===== src/rtl/he_secded_encoder_if.sv =====
// rtl/he_secded_encoder_if.sv - stream bundle between payload source, encoder and write port
// Input word stream, injection controls, output codeword stream and delivered-word counter.
interface he_secded_encoder_if #(
   parameter int K  = 4,
   parameter int N  = 8,
   parameter int CW = 16
);
   logic          in_valid;
   logic          in_ready;
   logic [K-1:0]  din;
   logic          inj_en;
   logic [N-1:0]  inj_mask;
   logic          out_valid;
   logic          out_ready;
   logic [N-1:0]  code;
   logic [CW-1:0] word_cnt;
   logic          clr_cnt;

   modport master (
      output in_valid, din, inj_en, inj_mask, out_ready, clr_cnt,
      input  in_ready, out_valid, code, word_cnt
   );

   modport slave (
      input  in_valid, din, inj_en, inj_mask, out_ready, clr_cnt,
      output in_ready, out_valid, code, word_cnt
   );
endinterface


===== src/rtl/he_secded_encoder.sv =====
// rtl/he_secded_encoder.sv - streaming Hamming/SECDED encoder with 2-entry output skid buffer
// Codeword bit p-1 is Hamming position p; optional overall parity sits at the MSB.
module he_secded_encoder #(
   parameter int K      = 4,
   parameter int M      = 3,
   parameter int SECDED = 1,
   parameter int CW     = 16
) (
   input logic               clk,
   input logic               rst,
   he_secded_encoder_if.slave bus
);
   localparam int H = K + M;
   localparam int N = H + SECDED;

   if ((1 << M) < K + M + 1) begin : g_bad_params
      $error("he_secded_encoder: M too small for K");
   end

   function automatic bit is_pow2(input int p);
      return (p & (p - 1)) == 0;
   endfunction

   function automatic int data_idx(input int p);
      int c;
      c = 0;
      for (int q = 1; q < p; q++) begin
         if (!is_pow2(q)) c++;
      end
      return c;
   endfunction

   function automatic logic [H-1:0] par_mask(input int i);
      logic [H-1:0] m;
      m = '0;
      for (int p = 1; p <= H; p++) begin
         if (!is_pow2(p) && ((p >> i) & 1) != 0) m = m | (H'(1) << (p - 1));
      end
      return m;
   endfunction

   typedef enum logic [1:0] {S_EMPTY, S_ONE, S_FULL} occ_t;

   occ_t         r_state;
   occ_t         w_state_nxt;
   logic         r_live;
   logic [N-1:0] r_head;
   logic [N-1:0] r_tail;
   logic [CW-1:0] r_cnt;

   logic [H-1:0] w_dpos;
   logic [H-1:0] w_ham;
   logic [M-1:0] w_par;
   logic [N-1:0] w_clean;
   logic [N-1:0] w_code;
   logic         w_in_ready;
   logic         w_out_valid;
   logic         w_acc;
   logic         w_del;
   logic         w_ld_head;
   logic         w_ld_tail;
   logic         w_head_from_tail;

   // w_dpos carries only the data bits in place, so each parity is a masked reduction of it
   for (genvar p = 1; p <= H; p++) begin : g_pos
      if (is_pow2(p)) begin : g_parity
         assign w_dpos[p-1] = 1'b0;
         assign w_ham[p-1]  = w_par[$clog2(p)];
      end else begin : g_data
         assign w_dpos[p-1] = bus.din[data_idx(p)];
         assign w_ham[p-1]  = w_dpos[p-1];
      end
   end

   for (genvar i = 0; i < M; i++) begin : g_par
      assign w_par[i] = ^(w_dpos & par_mask(i));
   end

   if (SECDED != 0) begin : g_secded
      assign w_clean = {^w_ham, w_ham};
   end else begin : g_plain
      assign w_clean = w_ham;
   end

   assign w_code = w_clean ^ (bus.inj_en ? bus.inj_mask : '0);

   // r_live keeps in_ready low during reset and for the first cycle after release
   assign w_in_ready  = r_live && (r_state != S_FULL);
   assign w_out_valid = (r_state != S_EMPTY);
   assign w_acc       = bus.in_valid && w_in_ready;
   assign w_del       = w_out_valid && bus.out_ready;

   always_comb begin
      w_state_nxt      = r_state;
      w_ld_head        = 1'b0;
      w_ld_tail        = 1'b0;
      w_head_from_tail = 1'b0;
      case (r_state)
         S_EMPTY: begin
            if (w_acc) begin
               w_state_nxt = S_ONE;
               w_ld_head   = 1'b1;
            end
         end
         S_ONE: begin
            if (w_acc && w_del) begin
               w_ld_head = 1'b1;
            end else if (w_acc) begin
               w_state_nxt = S_FULL;
               w_ld_tail   = 1'b1;
            end else if (w_del) begin
               w_state_nxt = S_EMPTY;
            end
         end
         S_FULL: begin
            if (w_del) begin
               w_state_nxt      = S_ONE;
               w_head_from_tail = 1'b1;
            end
         end
         default: w_state_nxt = S_EMPTY;
      endcase
   end

   always_ff @(posedge clk or negedge rst) begin
      if (!rst) begin
         r_state <= S_EMPTY;
      end else begin
         r_state <= w_state_nxt;
      end
   end

   always_ff @(posedge clk or negedge rst) begin
      if (!rst) begin
         r_live <= 1'b0;
         r_head <= '0;
         r_tail <= '0;
         r_cnt  <= '0;
      end else begin
         r_live <= 1'b1;
         if (w_ld_head) begin
            r_head <= w_code;
         end else if (w_head_from_tail) begin
            r_head <= r_tail;
         end
         if (w_ld_tail) r_tail <= w_code;
         if (bus.clr_cnt) begin
            r_cnt <= '0;
         end else if (w_del && (r_cnt != '1)) begin
            r_cnt <= r_cnt + 1'b1;
         end
      end
   end

   assign bus.in_ready  = w_in_ready;
   assign bus.out_valid = w_out_valid;
   assign bus.code      = r_head;
   assign bus.word_cnt  = r_cnt;
endmodule

===== src/flat_wrapper.sv =====
// flat-port wrapper written by rule: the top's interface ports become plain ports
module he_secded_encoder_flat 
#(
   parameter int K      = 4,
   parameter int M      = 3,
   parameter int SECDED = 1,
   parameter int CW     = 16
)
  (clk, rst, bus_in_valid, bus_din, bus_inj_en, bus_inj_mask, bus_out_ready, bus_clr_cnt, bus_in_ready, bus_out_valid, bus_code, bus_word_cnt);
  he_secded_encoder_if #(.K(K), .CW(CW)) bus_i ();
  input logic clk;
  input logic rst;
  input wire logic [$bits(bus_i.in_valid)-1:0] bus_in_valid;
  input wire logic [$bits(bus_i.din)-1:0] bus_din;
  input wire logic [$bits(bus_i.inj_en)-1:0] bus_inj_en;
  input wire logic [$bits(bus_i.inj_mask)-1:0] bus_inj_mask;
  input wire logic [$bits(bus_i.out_ready)-1:0] bus_out_ready;
  input wire logic [$bits(bus_i.clr_cnt)-1:0] bus_clr_cnt;
  output wire logic [$bits(bus_i.in_ready)-1:0] bus_in_ready;
  output wire logic [$bits(bus_i.out_valid)-1:0] bus_out_valid;
  output wire logic [$bits(bus_i.code)-1:0] bus_code;
  output wire logic [$bits(bus_i.word_cnt)-1:0] bus_word_cnt;
  assign bus_i.in_valid = bus_in_valid;
  assign bus_i.din = bus_din;
  assign bus_i.inj_en = bus_inj_en;
  assign bus_i.inj_mask = bus_inj_mask;
  assign bus_i.out_ready = bus_out_ready;
  assign bus_i.clr_cnt = bus_clr_cnt;
  assign bus_in_ready = bus_i.in_ready;
  assign bus_out_valid = bus_i.out_valid;
  assign bus_code = bus_i.code;
  assign bus_word_cnt = bus_i.word_cnt;
  he_secded_encoder #(.K(K), .M(M), .SECDED(SECDED), .CW(CW)) u_core (.clk(clk), .rst(rst), .bus(bus_i));
endmodule

===== config.mk =====
export PLATFORM = ihp-sg13g2
export DESIGN_NAME = he_secded_encoder_flat
export DESIGN_NICKNAME = d
export VERILOG_FILES = /design/src/rtl/he_secded_encoder_if.sv /design/src/rtl/he_secded_encoder.sv /design/src/flat_wrapper.sv
export SDC_FILE = /design/constraint.sdc
export NUM_CORES = 1
export LEC_CHECK = 0
export BUFFER_PORTS_ARGS = -buffer_cell sg13g2_buf_1
export CORE_AREA = 20 20 100 103
export CTS_CLUSTER_DIAMETER = 80
export DETAILED_ROUTE_END_ITERATION = 16
export DIE_AREA = 0 0 120 123
export GPL_ROUTABILITY_DRIVEN = 0
export PLACE_DENSITY = 0.79
export SLEW_MARGIN = 10
export SYNTH_ARGS = -nofsm -noshare
export SYNTH_HDL_FRONTEND = slang
export SYNTH_SLANG_ARGS = --single-unit

===== constraint.sdc =====
create_clock -name clk -period 1.2 [get_ports clk]
set_clock_uncertainty 0.05 [all_clocks]
set_input_delay 0.12 -clock clk [delete_from_list [all_inputs] [get_ports clk]]
set_output_delay 0.12 -clock clk [all_outputs]
set_load 0.01 [all_outputs]

[Word level (Yosys, flattened, before mapping)]
Cells that the tools add are included.
Word-level totals
  input port bits: 18
  register bits after elaboration: 35
  logic and storage cells: 47
Cells by class
  bitwise gates (word level): 1
  reductions and logical operators: 14
  multiplexer cells: 18
  add/subtract/negate cells: 1
  equal/unequal tests: 8
Operators by type and width (number)
  two-way mux 16 bit: 2
  XOR reduction 7 bit: 4
  two-way mux 8 bit: 3
  adder 16 x 1 -> 16 bit (second input constant): 1
  != test 16 bit (second input constant): 1
  two-way mux 2 bit: 5
  bitwise XOR 8 bit: 1
  two-way mux 1 bit: 6
  one-hot mux 2 bit (3 select lines): 1
  nonzero test 2 bit: 3
  logical AND 1 bit: 5
  != test 2 x 1 -> 1 bit (second input constant): 2
  != test 2 bit (second input constant): 2
  AND reduction 4 bit: 1
  != test 3 x 1 -> 1 bit (second input constant): 1
  == test 2 x 1 -> 1 bit (second input constant): 1
  == test 2 bit (second input constant): 1
  logical NOT 2 bit: 1
  one-hot mux 1 bit (2 select lines): 1

[Longest topological paths before layout]
Gate-level depths: netlist of the first run.
  depth in word-level cells: 7
  gate-level depth with buffers: 5
  mapped depth without buffers: 4

[Worst setup path before layout of the first run]
OpenSTA, ideal clock, no wires.
  path kind: reg2reg
  start point: register u_core.r_cnt[1], in the netlist u_core.bus.word_cnt[1]
  end point: register u_core.r_cnt[8], in the netlist u_core.bus.word_cnt[8]
  library setup time: 0.122 ns
  data required time: 1.028 ns
  cell stages (with the launch flop): 5
  arrival: 0.985 ns
  setup slack: 0.044 ns
  period minus slack after synthesis: 1.156 ns
  cell sequence: dfrbpq_1 -> nand4_1 -> or2_1 -> nor4_1 -> mux2_1
Between the ends
  cells in the longest elaborated chain, start to end: 3
  elaborated cells between the ends (all ways): 6
  those cells by class: add/sub (1); eq/ne (1); mux (2); reduce/logical (2)
RTL lines
  start, declared: line he_secded_encoder.sv:49  | logic [CW-1:0] r_cnt;
  start signal, assigned: line he_secded_encoder.sv:150  | r_cnt <= r_cnt + 1'b1;
  adder 16 x 1 -> 16 bit or != test 16 bit (tied branches): line he_secded_encoder.sv:150, he_secded_encoder.sv:149
  two-way mux 16 bit or logical AND 1 bit (tied branches): line he_secded_encoder.sv:149  | end else if (w_del && (r_cnt != '1)) begin
  two-way mux 16 bit or nonzero test 2 bit (tied branches)
Several ways; a longest one is shown, not always the timed one. The select of a mux whose other input is x is not followed.
A chain may end at the register's enable or synchronous reset.

[Final worst setup path of the first run]
  start point: register u_core.r_cnt[7], in the netlist u_core.bus.word_cnt[7]
  end point: register u_core.r_cnt[15], in the netlist u_core.bus.word_cnt[15]
Same word-level chain as after synthesis.

==> reports/summary.txt, run 1 <==
post-synth top area share -> 51.2%
area leader, netlist -> dfrbpq_1
CTS tree -> done
Worst Reg-to-Reg Cells -> 6
n_diodes -> 0
Avg Cell Area, Syn -> 17.1 sq um
fill count -> 320
fin crit share -> 97.1%
commonest cells after routing, fill and taps aside -> buf_1 (79), dfrbpq_1 (35), inv_1 (20)
Final Total Pwr -> 2.84 mW
Sink Count -> 35
clock buffer depth -> 2
Total GRT Usage -> 6.02%
fraction of layout cells with a size suffix above 1 -> 6.25%
crit path capture -> u_core.bus.word_cnt[15]
PortBufs -> 43
netlist area before placement -> 3350 sq um
Area Overhead vs Synth -> 23.2%
Routed Wire Length -> 6210 um
post-route cell area -> 4120 sq um
hold path depth -> 3
Crit path top cell by count -> nand4_1
worst path cell trace -> nand4_1 -> buf_1 -> nor4_2 -> buf_2 -> nand4_1 -> a21oi_1
Slew Viols, Final -> 0
Tmin final -> 1.17 ns
reg2reg end -> u_core.bus.word_cnt[15]
Synth Register Bits -> 35
Slew @ Worst Pin -> 0.284 ns
commonest non-fill, non-tap cell in the layout -> buf_1
PwrDens -> 689 nW/um^2
Setup crit start -> u_core.bus.word_cnt[7]
Rows -> 21
critical path type -> flip-flop to flip-flop
GRT overflow -> 0
number of remaining DRC errors -> 0
# Taps -> 0
Worst R2R Setup Slack -> 0.03 ns
vias per cell -> 5.56
sequential fraction of the synthesis area -> 51.2%
Starting Density -> 52.9%
RSZ-0062 raised after global routing -> true
crit start category -> flip-flop
Worst Setup End Kind -> flip-flop
first-pass GRT wire length -> 9810 um
CP max stage delay -> 0.19 ns
RR Startpoint -> u_core.bus.word_cnt[7]
die height -> 123 um
Area contributors post-synth -> dfrbpq_1 (51%), mux2_1 (7.6%), xnor2_1 (4.8%)
Max FO, Critical Path -> 6
CP required -> 1.24 ns
WL per Instance -> 21.6 um
Final ANT Viol Nets -> 0
Final nets -> 303
# hold bufs at CTS -> 0
placed inst area -> 3890 sq um
DR pass1 iterations -> 4
CORE AREA -> 6330 sq um
Pleak -> 157 nW
Cells after Synth -> 196
vias -> 1,600
Die Area -> 14,800 sq um
Slowest cell on crit path -> dfrbpq_1
Post-DP HPWL -> 4960 um
Final Core Density -> 65.2%
worst vdd ir -> 3.67 mV
Mapped Nets -> 214
initial antenna violation count -> 0
distinct cell type count after synthesis -> 28
Highest Clock Rate -> 858 MHz
Hold/Removal Path Class -> input port to flip-flop
Clk Latency, worst-skew pair -> 0.21 ns
Worst-path clk slew -> 0.04 ns
Hold Vio Cnt, Final -> 0
vias in the first global route -> 1,583
max cap viols -> 0
synth warn -> 1
root buf cell -> buf_4
CTS H-tree lvls -> 3
CTS buffer count -> 9
CP delay by family, top -> simple AND/OR/NAND/NOR gates
largest net degree at the start of global routing -> 9
status -> finished, final reports clean
max-fanout violation count -> 0
Post-Route Setup TNS -> 0 ns
Die W -> 120 um
Initial DRC Count -> 57
setup violators final -> 0
crit path DAT -> 1.21 ns
total stage count of the critical path -> 6
# IOs -> 44
Max-slew headroom -> 88.7%
Worst Path Buf+Inv -> 2
[kinds of logic after synthesis]
kind of cell | synth area share, %
AO/OA/AOI/OAI | 9.38
AND/OR/NAND/NOR | 21.5
XOR/XNOR | 6.07
other | 0.217
multiplexers | 7.59
flip-flops | 51.2
buffers and inverters | 3.96
[metal layers]
layer | wire length (um) | part of all wire (%) | global-route usage, % | vias up
Metal5 | 0 | 0 | 0 | -
Metal4 | 142 | 2.3 | 0 | 0
Metal3 | 2670 | 43 | 9.14 | 28
Metal2 | 3400 | 55 | 15.6 | 685
Metal1 | - | - | - | 887
[flip-flops by register name (all words and copies together) (netlist names)]
name and cells:
u_core.r_live 1, u_core.bus.word_cnt 16, u_core.r_tail 8, u_core.bus.code 8
u_core.r_state 2
[power by group]
part	switching [mW]	internal, mW	total (mW)
logic	0.191	0.184	0.376
clock network	0.273	0.287	0.560
registers	0.0590	1.85	1.91
total	0.523	2.32	2.84
[cells in the mapped netlist (all sizes together)]
cell type and n:
nor2 18, or2 4, o21ai 11, a22oi 4, buf 4, nor3 10
xnor2 11, or3 1, nor4 6, and3 2, tiehi 1, nand3 4
inv 15, a21oi 16, dfrbpq 35, nand2 13, mux2 14, nand3b 2
nor2b 8, dlygate4sd1 1, a21o 2, and2 2, nand4 5, nand2b 2
xor2 3, and4 2
[worst min-delay path by stage]
| stage | startpoint | end | slack (ns) |
|---|---|---|---|
| final | bus_din[1] | u_core.bus.code[7] | 0.15 |
| after global routing | bus_din[3] | u_core.r_tail[1] | 0.15 |
| after CTS | bus_din[1] | u_core.bus.code[7] | 0.13 |
| after detailed placement | u_core.bus.code[5] | u_core.bus.code[5] | 0.24 |
| after global placement | u_core.bus.code[5] | u_core.bus.code[5] | 0.24 |
| after floorplan | bus_out_ready | u_core.r_state[1] | 0.15 |
[layout make-up]
class | count | area [sq um] | share of cell area (%)
clock buffer | 9 | 131 | 3.17
clock inverter | 5 | 27.2 | 0.660
inverter | 15 | 81.6 | 1.98
multi-input combinational | 140 | 1530 | 37.1
sequential | 35 | 1710 | 41.6
tie | 1 | 7.26 | 0.176
timing repair buffer | 83 | 630 | 15.3
[through the flow]
step	hold slack (ns)	worst slack (ns)	instances
final	0.147	0.0346	288
after global routing	0.151	-0.0561	288
after CTS	0.134	0.0102	284
after detailed placement	0.242	0.00310	270
after global placement	0.239	0.0913	270
after floorplan	0.152	0.0435	196
[tightest hold or removal path, delay by kind of cell]
family / cells / cell delay, ns
buf+inv: 1 / 0.09
xor+xnor: 1 / 0.12
compound gates: 1 / 0.06
[timing repair]
item                                    4_1_cts  5_1_grt
setup buffers                                 0        4
endpoints found under the setup margin        2       11
gates resized for setup                       0        4
pin swaps                                     1        3
(Power assumes the default switching activity.)
==> inputs of run 2 (changes only) <==
--- a/config.mk
+++ b/config.mk
@@ -11,6 +11,7 @@
 export DETAILED_ROUTE_END_ITERATION = 16
 export DIE_AREA = 0 0 120 123
 export GPL_ROUTABILITY_DRIVEN = 0
+export MAX_ROUTING_LAYER = Metal4
 export PLACE_DENSITY = 0.79
 export SLEW_MARGIN = 10
 export SYNTH_ARGS = -nofsm -noshare
==> run 2 against run 1 <==
Via count about the same. Critical path depth unchanged. Sequential cell count unchanged. Hold slack worse by 0.0052 ns. Highest routed layer unchanged. Sequential share of layout area unchanged. Routed wire length up 0.27%. Sequential power about the same. Utilization unchanged. Power about the same. Largest cell class unchanged. Global-route usage up 2.3 points. Combinational power about the same.
==> reports/summary.txt, run 2 (synthesis gave the netlist of run 1 again) <==
status -> finished, final reports clean
Max FO, Critical Path -> 6 (unchanged)
vias in the first global route -> 1,587 (+0.25%)
vias per cell -> 5.55 (about the same)
# Taps -> 0 (unchanged)
pre-CTS WS -> 0.00310 ns (unchanged)
Pleak -> 157 nW (unchanged)
crit start category -> flip-flop
Initial DRC Count -> 53 (-7.0%)
max-fanout violation count -> 0 (unchanged)
RSZ-0062 raised after global routing -> true
die height -> 123 um (unchanged)
DR WL Metal4 -> 115 um (-19%)
worst vdd ir -> 3.68 mV (about the same)
Worst-path clk slew -> 0.04 ns (about the same)
Rows -> 21 (unchanged)
first-pass GRT wire length -> 9830 um (+0.15%)
max cap viols -> 0 (unchanged)
Hold/Removal Path Class -> input port to flip-flop
CTS buffer count -> 9 (unchanged)
clock buffer depth -> 2 (unchanged)
Slowest cell on crit path -> dfrbpq_1
CP delay by family, top -> simple AND/OR/NAND/NOR gates
GRT overflow -> 0 (unchanged)
CP max stage delay -> 0.19 ns (about the same)
n_diodes -> 0 (unchanged)
Final Core Density -> 65.2% (unchanged)
Area Overhead vs Synth -> 23.2% (unchanged)
number of remaining DRC errors -> 0 (unchanged)
largest net degree at the start of global routing -> 9 (unchanged)
Worst R2R Setup Slack -> 0.03 ns (about the same)
PwrDens -> 689 nW/um^2 (about the same)
Sink Count -> 35 (unchanged)
Hold Vio Cnt, Final -> 0 (unchanged)
Post-DP HPWL -> 4960 um (unchanged)
reg2reg end -> u_core.bus.word_cnt[13]
Hold Crit Start -> bus_din[1]
wire length on Metal3 -> 2660 um (-0.11%)
commonest cells after routing, fill and taps aside -> buf_1 (79), dfrbpq_1 (35), inv_1 (20)
Highest Clock Rate -> 855 MHz (-0.40%)
max reg flops -> 16 (unchanged)
Worst Setup End Kind -> flip-flop
hold path depth -> 3 (unchanged)
setup violators final -> 0 (unchanged)
CORE AREA -> 6330 sq um (unchanged)
Die Area -> 14,800 sq um (unchanged)
Starting Density -> 52.9% (unchanged)
Final ANT Viol Nets -> 0 (unchanged)
fraction of layout cells with a size suffix above 1 -> 6.25% (unchanged)
CP required -> 1.25 ns (about the same)
# IOs -> 44 (unchanged)
Clk Latency, worst-skew pair -> 0.21 ns (about the same)
fin crit share -> 97.5% (+0.39 points)
vias -> 1,599 (-0.063%)
Hold Path End -> u_core.bus.code[7]
Setup WS post-layout -> 0.0298 ns (-0.00473 ns)
commonest non-fill, non-tap cell in the layout -> buf_1
CTS tree -> done
DR pass1 iterations -> 4 (unchanged)
Slew Viols, Final -> 0 (unchanged)
worst path cell trace -> nand4_1 -> buf_1 -> nor4_2 -> buf_2 -> and4_1 -> nor3_1
PortBufs -> 43 (unchanged)
Total GRT Usage -> 8.33% (+2.3 points)
Tmin final -> 1.17 ns (+0.00473 ns)
RR Startpoint -> u_core.bus.word_cnt[7]
WL per Instance -> 21.6 um (+0.27%)
root buf cell -> buf_4
crit path DAT -> 1.22 ns (about the same)
Routed Wire Length -> 6230 um (+0.27%)
initial antenna violation count -> 0 (unchanged)
CTS H-tree lvls -> 3 (unchanged)
Final nets -> 303 (unchanged)
post-route cell area -> 4120 sq um (unchanged)
Slew @ Worst Pin -> 0.290 ns (+0.00589 ns)
Post-Route Setup TNS -> 0 ns (unchanged)
Max-slew headroom -> 88.5% (-0.23 points)
Worst Reg-to-Reg Cells -> 6 (unchanged)
critical path type -> flip-flop to flip-flop
Worst Path Buf+Inv -> 2 (unchanged)
wl on Metal2 -> 3450 um (+1.4%)
placed inst area -> 3890 sq um (unchanged)
Die W -> 120 um (unchanged)
fill count -> 320 (unchanged)
-- run 2: final cells by class --
type / count / area (sq um) / area share, %
flip-flops and latches: 35 / 1710 / 41.6
clock buffers: 9 / 131 / 3.17
multi-input cells: 140 / 1530 / 37.1
inverters: 15 / 81.6 / 1.98
repair buffers: 83 / 630 / 15.3
tie cells: 1 / 7.26 / 0.176
clock inverters: 5 / 27.2 / 0.660
-- run 2: power by group --
part           switching (mW)  internal [mW]
Combinational           0.192          0.184
Clock                   0.274          0.287
Sequential             0.0589           1.85
Total                   0.524           2.32
-- run 2: worst min-delay path: cells and delay by family --
| family | cells | cell delay (ns) |
|---|---|---|
| xor+xnor | 1 | 0.11 |
| buf+inv | 1 | 0.09 |
| compound gates | 1 | 0.06 |
-- run 2: worst max-delay path by stage --
stage               slack (ns)  cells after the start                 endpoint              startpoint
floorplan                 0.04                      4   u_core.bus.word_cnt[8]  u_core.bus.word_cnt[1]
global placement          0.09                      4  u_core.bus.word_cnt[10]       u_core.r_state[1]
detailed placement       0.003                      5  u_core.bus.word_cnt[13]  u_core.bus.word_cnt[0]
CTS                       0.01                      5  u_core.bus.word_cnt[13]       u_core.r_state[1]
global route             -0.06                      6  u_core.bus.word_cnt[13]       u_core.r_state[1]
finish                    0.03                      6  u_core.bus.word_cnt[13]  u_core.bus.word_cnt[7]
-- run 2: timing repair --
item	4_1_cts	5_1_grt
pin swaps	1	3
setup endpoints to repair	2	11
hold buffers	0	0
hold endpoints to repair	0	0
resized for setup	0	4
setup buffers	0	4
-- run 2: through the flow --
| stage | instances | power [mW] | hold WS (ns) |
|---|---|---|---|
| 3_3_place_gp | 270 | 2.29 | 0.239 |
| 5_1_grt | 288 | 2.96 | 0.152 |
| 6_report | 288 | 2.84 | 0.142 |
| 4_1_cts | 284 | 2.87 | 0.134 |
| 2_1_floorplan | 196 | 2.15 | 0.152 |
| 3_5_place_dp | 270 | 2.30 | 0.242 |
-- run 2: per-layer routing --
layer   share of wire, %  GRT usage [%]  up-vias
Metal1                 -              -      886
Metal5                 0              -        -
Metal3                43           9.14       22
Metal4               1.8              0        0
Metal2                55           15.6      691
==> inputs of run 3 (changes only) <==
--- a/config.mk
+++ b/config.mk
@@ -6,13 +6,14 @@
 export NUM_CORES = 1
 export LEC_CHECK = 0
 export BUFFER_PORTS_ARGS = -buffer_cell sg13g2_buf_1
-export CORE_AREA = 20 20 100 103
+export CORE_AREA = 20 20 103 106
+export CTS_BUF_LIST = sg13g2_buf_16
 export CTS_CLUSTER_DIAMETER = 80
 export DETAILED_ROUTE_END_ITERATION = 16
-export DIE_AREA = 0 0 120 123
+export DIE_AREA = 0 0 123 126
 export GPL_ROUTABILITY_DRIVEN = 0
 export MAX_ROUTING_LAYER = Metal4
-export PLACE_DENSITY = 0.79
+export PLACE_DENSITY = 0.74
 export SLEW_MARGIN = 10
 export SYNTH_ARGS = -nofsm -noshare
 export SYNTH_HDL_FRONTEND = slang
==> constraint.sdc (replaced) <==
create_clock -name clk -period 1.2 [get_ports clk]
set_clock_uncertainty 0.05 [all_clocks]
set_input_delay 0.06 -clock clk [delete_from_list [all_inputs] [get_ports clk]]
set_output_delay 0.06 -clock clk [all_outputs]
set_load 0.01 [all_outputs]
==> run 3 against run 2 <==
Clock-buffer cell count stayed put. Hold slack got worse by 0.035 ns. Register-to-register slack better by 0.03 ns. Sequential cell count unchanged. Worst setup slack gained 0.025 ns. Critical path depth is 2 lower. Final cell count shrank 2.4%. Combinational power decreased by 2%. Maximum frequency increased by 2.2%. Power is 34% higher. Sequential share of layout area is 2.1 points lower. Non-clock buffer count down 7. Critical path type unchanged. Largest cell class unchanged.
==> reports/summary.txt, run 3 (synthesis gave the netlist of run 1 again) <==
status -> finished, final reports clean
Die W -> 123 um (+2.5%)
vias -> 1,608 (+0.56%)
placed insts -> 266 (-1.5%)
placed inst area -> 3850 sq um (-1.2%)
# hold bufs at CTS -> 0 (unchanged)
Setup WS post-layout -> 0.0552 ns (+0.0253 ns)
switching share of total power -> 17.8% (-0.67 points)
Worst-path clk slew -> 0.02 ns (-0.02 ns)
first-pass GRT wire length -> 10,700 um (+9.0%)
Worst Path Buf+Inv -> 0 (-2)
DR pass1 iterations -> 4 (unchanged)
Post-DP HPWL -> 5060 um (+2.0%)
CP max stage delay -> 0.22 ns (+0.03 ns)
commonest cells after routing, fill and taps aside -> buf_1 (70), dfrbpq_1 (34), inv_1 (20)
largest net degree at the start of global routing -> 9 (unchanged)
Hold/Removal Path Class -> input port to flip-flop
GRT overflow -> 0 (unchanged)
CTS tree -> done
Pleak -> 182 nW (+16%)
Reg power frac -> 50.6% (-16 points)
Worst Setup End Kind -> flip-flop
CP required -> 1.19 ns (-0.06 ns)
# Taps -> 0 (unchanged)
post-route cell area -> 4340 sq um (+5.4%)
pre-CTS WS -> 0.0424 ns (+0.0393 ns)
fin crit share -> 95.4% (-2.1 points)
Hold Vio Cnt, Final -> 0 (unchanged)
clock power share -> 39.7% (+20 points)
fill count -> 361 (+13%)
Area Overhead vs Synth -> 29.8%
vias per cell -> 5.72 (+3.1%)
Post-Route Setup TNS -> 0 ns (unchanged)
max-fanout violation count -> 0 (unchanged)
Max FO, Critical Path -> 5 (-1)
Final nets -> 296 (-2.3%)
# IOs -> 44 (unchanged)
Routed Wire Length -> 6580 um (+5.7%)
Tmin final -> 1.14 ns (-0.0253 ns)
Initial DRC Count -> 57 (+7.5%)
Sink Count -> 35 (unchanged)
Final ANT Viol Nets -> 0 (unchanged)
Starting Density -> 48.7% (-4.2 points)
Die Area -> 15,500 sq um (+5.0%)
Max-slew headroom -> 90.4% (+1.9 points)
PortBufs -> 43 (unchanged)
die height -> 126 um (+2.4%)
initial antenna violation count -> 0 (unchanged)
setup violators final -> 0 (unchanged)
max reg flops -> 16 (unchanged)
Slowest cell on crit path -> or2_1
clock buffer depth -> 2 (unchanged)
crit start category -> flip-flop
CP delay by family, top -> simple AND/OR/NAND/NOR gates
Finished Layout Cells -> 281 (-2.4%)
crit path DAT -> 1.14 ns (-0.08 ns)
max cap viols -> 0 (unchanged)
number of remaining DRC errors -> 0 (unchanged)
CORE AREA -> 6870 sq um (+8.5%)
worst vdd ir -> 5.25 mV (+43%)
worst path cell trace -> nand4_1 -> or2_1 -> nor4_1 -> mux2_1
PwrDens -> 877 nW/um^2 (+27%)
NetSw -> 0.678 mW (+29%)
CTS buffer count -> 9 (unchanged)
n_diodes -> 0 (unchanged)
vias in the first global route -> 1,709 (+7.7%)
root buf cell -> buf_16
Slew Viols, Final -> 0 (unchanged)
combinational share of power -> 9.7% (-3.5 points)
WL per Instance -> 23.4 um (+8.4%)
Clk Latency, worst-skew pair -> 0.16 ns (-0.05 ns)
internal power -> 3.13 mW (+35%)
CTS H-tree lvls -> 3 (unchanged)
commonest non-fill, non-tap cell in the layout -> buf_1
RSZ-0062 raised after global routing -> true
Rows -> 22 (+4.8%)
fraction of layout cells with a size suffix above 1 -> 7.83% (+1.6 points)
critical path type -> flip-flop to flip-flop
Highest Clock Rate -> 874 MHz (+2.2%)
Slew @ Worst Pin -> 0.242 ns (-0.0477 ns)
Final Total Pwr -> 3.81 mW (+34%)
Total GRT Usage -> 8.70% (+0.37 points)
run 3: cell types whose count changed in the layout (fill, tap and decap cells not counted), sizes merged:
cell / previous run / this run
buf: 92 / 85
run 3: power by group through the flow:
stage          logic [mW]  clock network, mW  registers [mW]
2_1_floorplan       0.213                  0            1.94
3_3_place_gp        0.363                  0            1.93
3_5_place_dp        0.365                  0            1.94
4_1_cts             0.374               1.53            1.93
5_1_grt             0.413               1.58            1.95
6_report            0.370               1.51            1.93
run 3: metal layers:
metal / GRT usage [%] / routed length (um) / up-vias
Metal5: - / 0 / -
Metal4: 0 / 94 / 0
Metal3: 9.49 / 2760 / 21
Metal2: 16.3 / 3740 / 717
Metal1: - / - / 870
run 3: per-stage QoR:
stage | hold WS, ns | util, %
2_1_floorplan | 0.0918 | -
3_3_place_gp | 0.239 | 56.0
3_5_place_dp | 0.242 | 56.0
4_1_cts | 0.0879 | 62.4
5_1_grt | 0.115 | 63.3
6_report | 0.106 | 63.3
run 3: worst paths after layout:
| kind | from | to | slack (ns) | cells after the start |
|---|---|---|---|---|
| worst max-delay path | u_core.bus.word_cnt[0] | u_core.bus.word_cnt[8] | 0.06 | 4 |
| worst min-delay path | bus_out_ready | u_core.r_state[1] | 0.11 | 2 |
| worst max register to register | u_core.bus.word_cnt[0] | u_core.bus.word_cnt[8] | 0.06 | 4 |
| worst min register to register | u_core.bus.code[6] | u_core.bus.code[6] | 0.24 | 2 |
| max in group asynchronous | rst | u_core.bus.code[2] | 0.64 | 3 |
| min in group asynchronous | rst | u_core.bus.word_cnt[6] | 0.16 | 1 |
run 3: repair_timing:
item | 4_1_cts | 5_1_grt
setup buffers | 0 | 1
gates resized for setup | 0 | 7
endpoints found under the setup margin | 0 | 15
hold endpoints to repair | 0 | 0
run 3: final cells by class:
cell class                 instances  area [sq um]  share of cell area [%]
clock buffer                       9           408                    9.40
multi-input combinational        140          1530                    35.3
sequential                        35          1720                    39.5
inverter                          15          81.6                    1.88
tie                                1          7.26                   0.167
timing repair buffer              76           568                    13.1
clock inverter                     5          27.2                   0.627
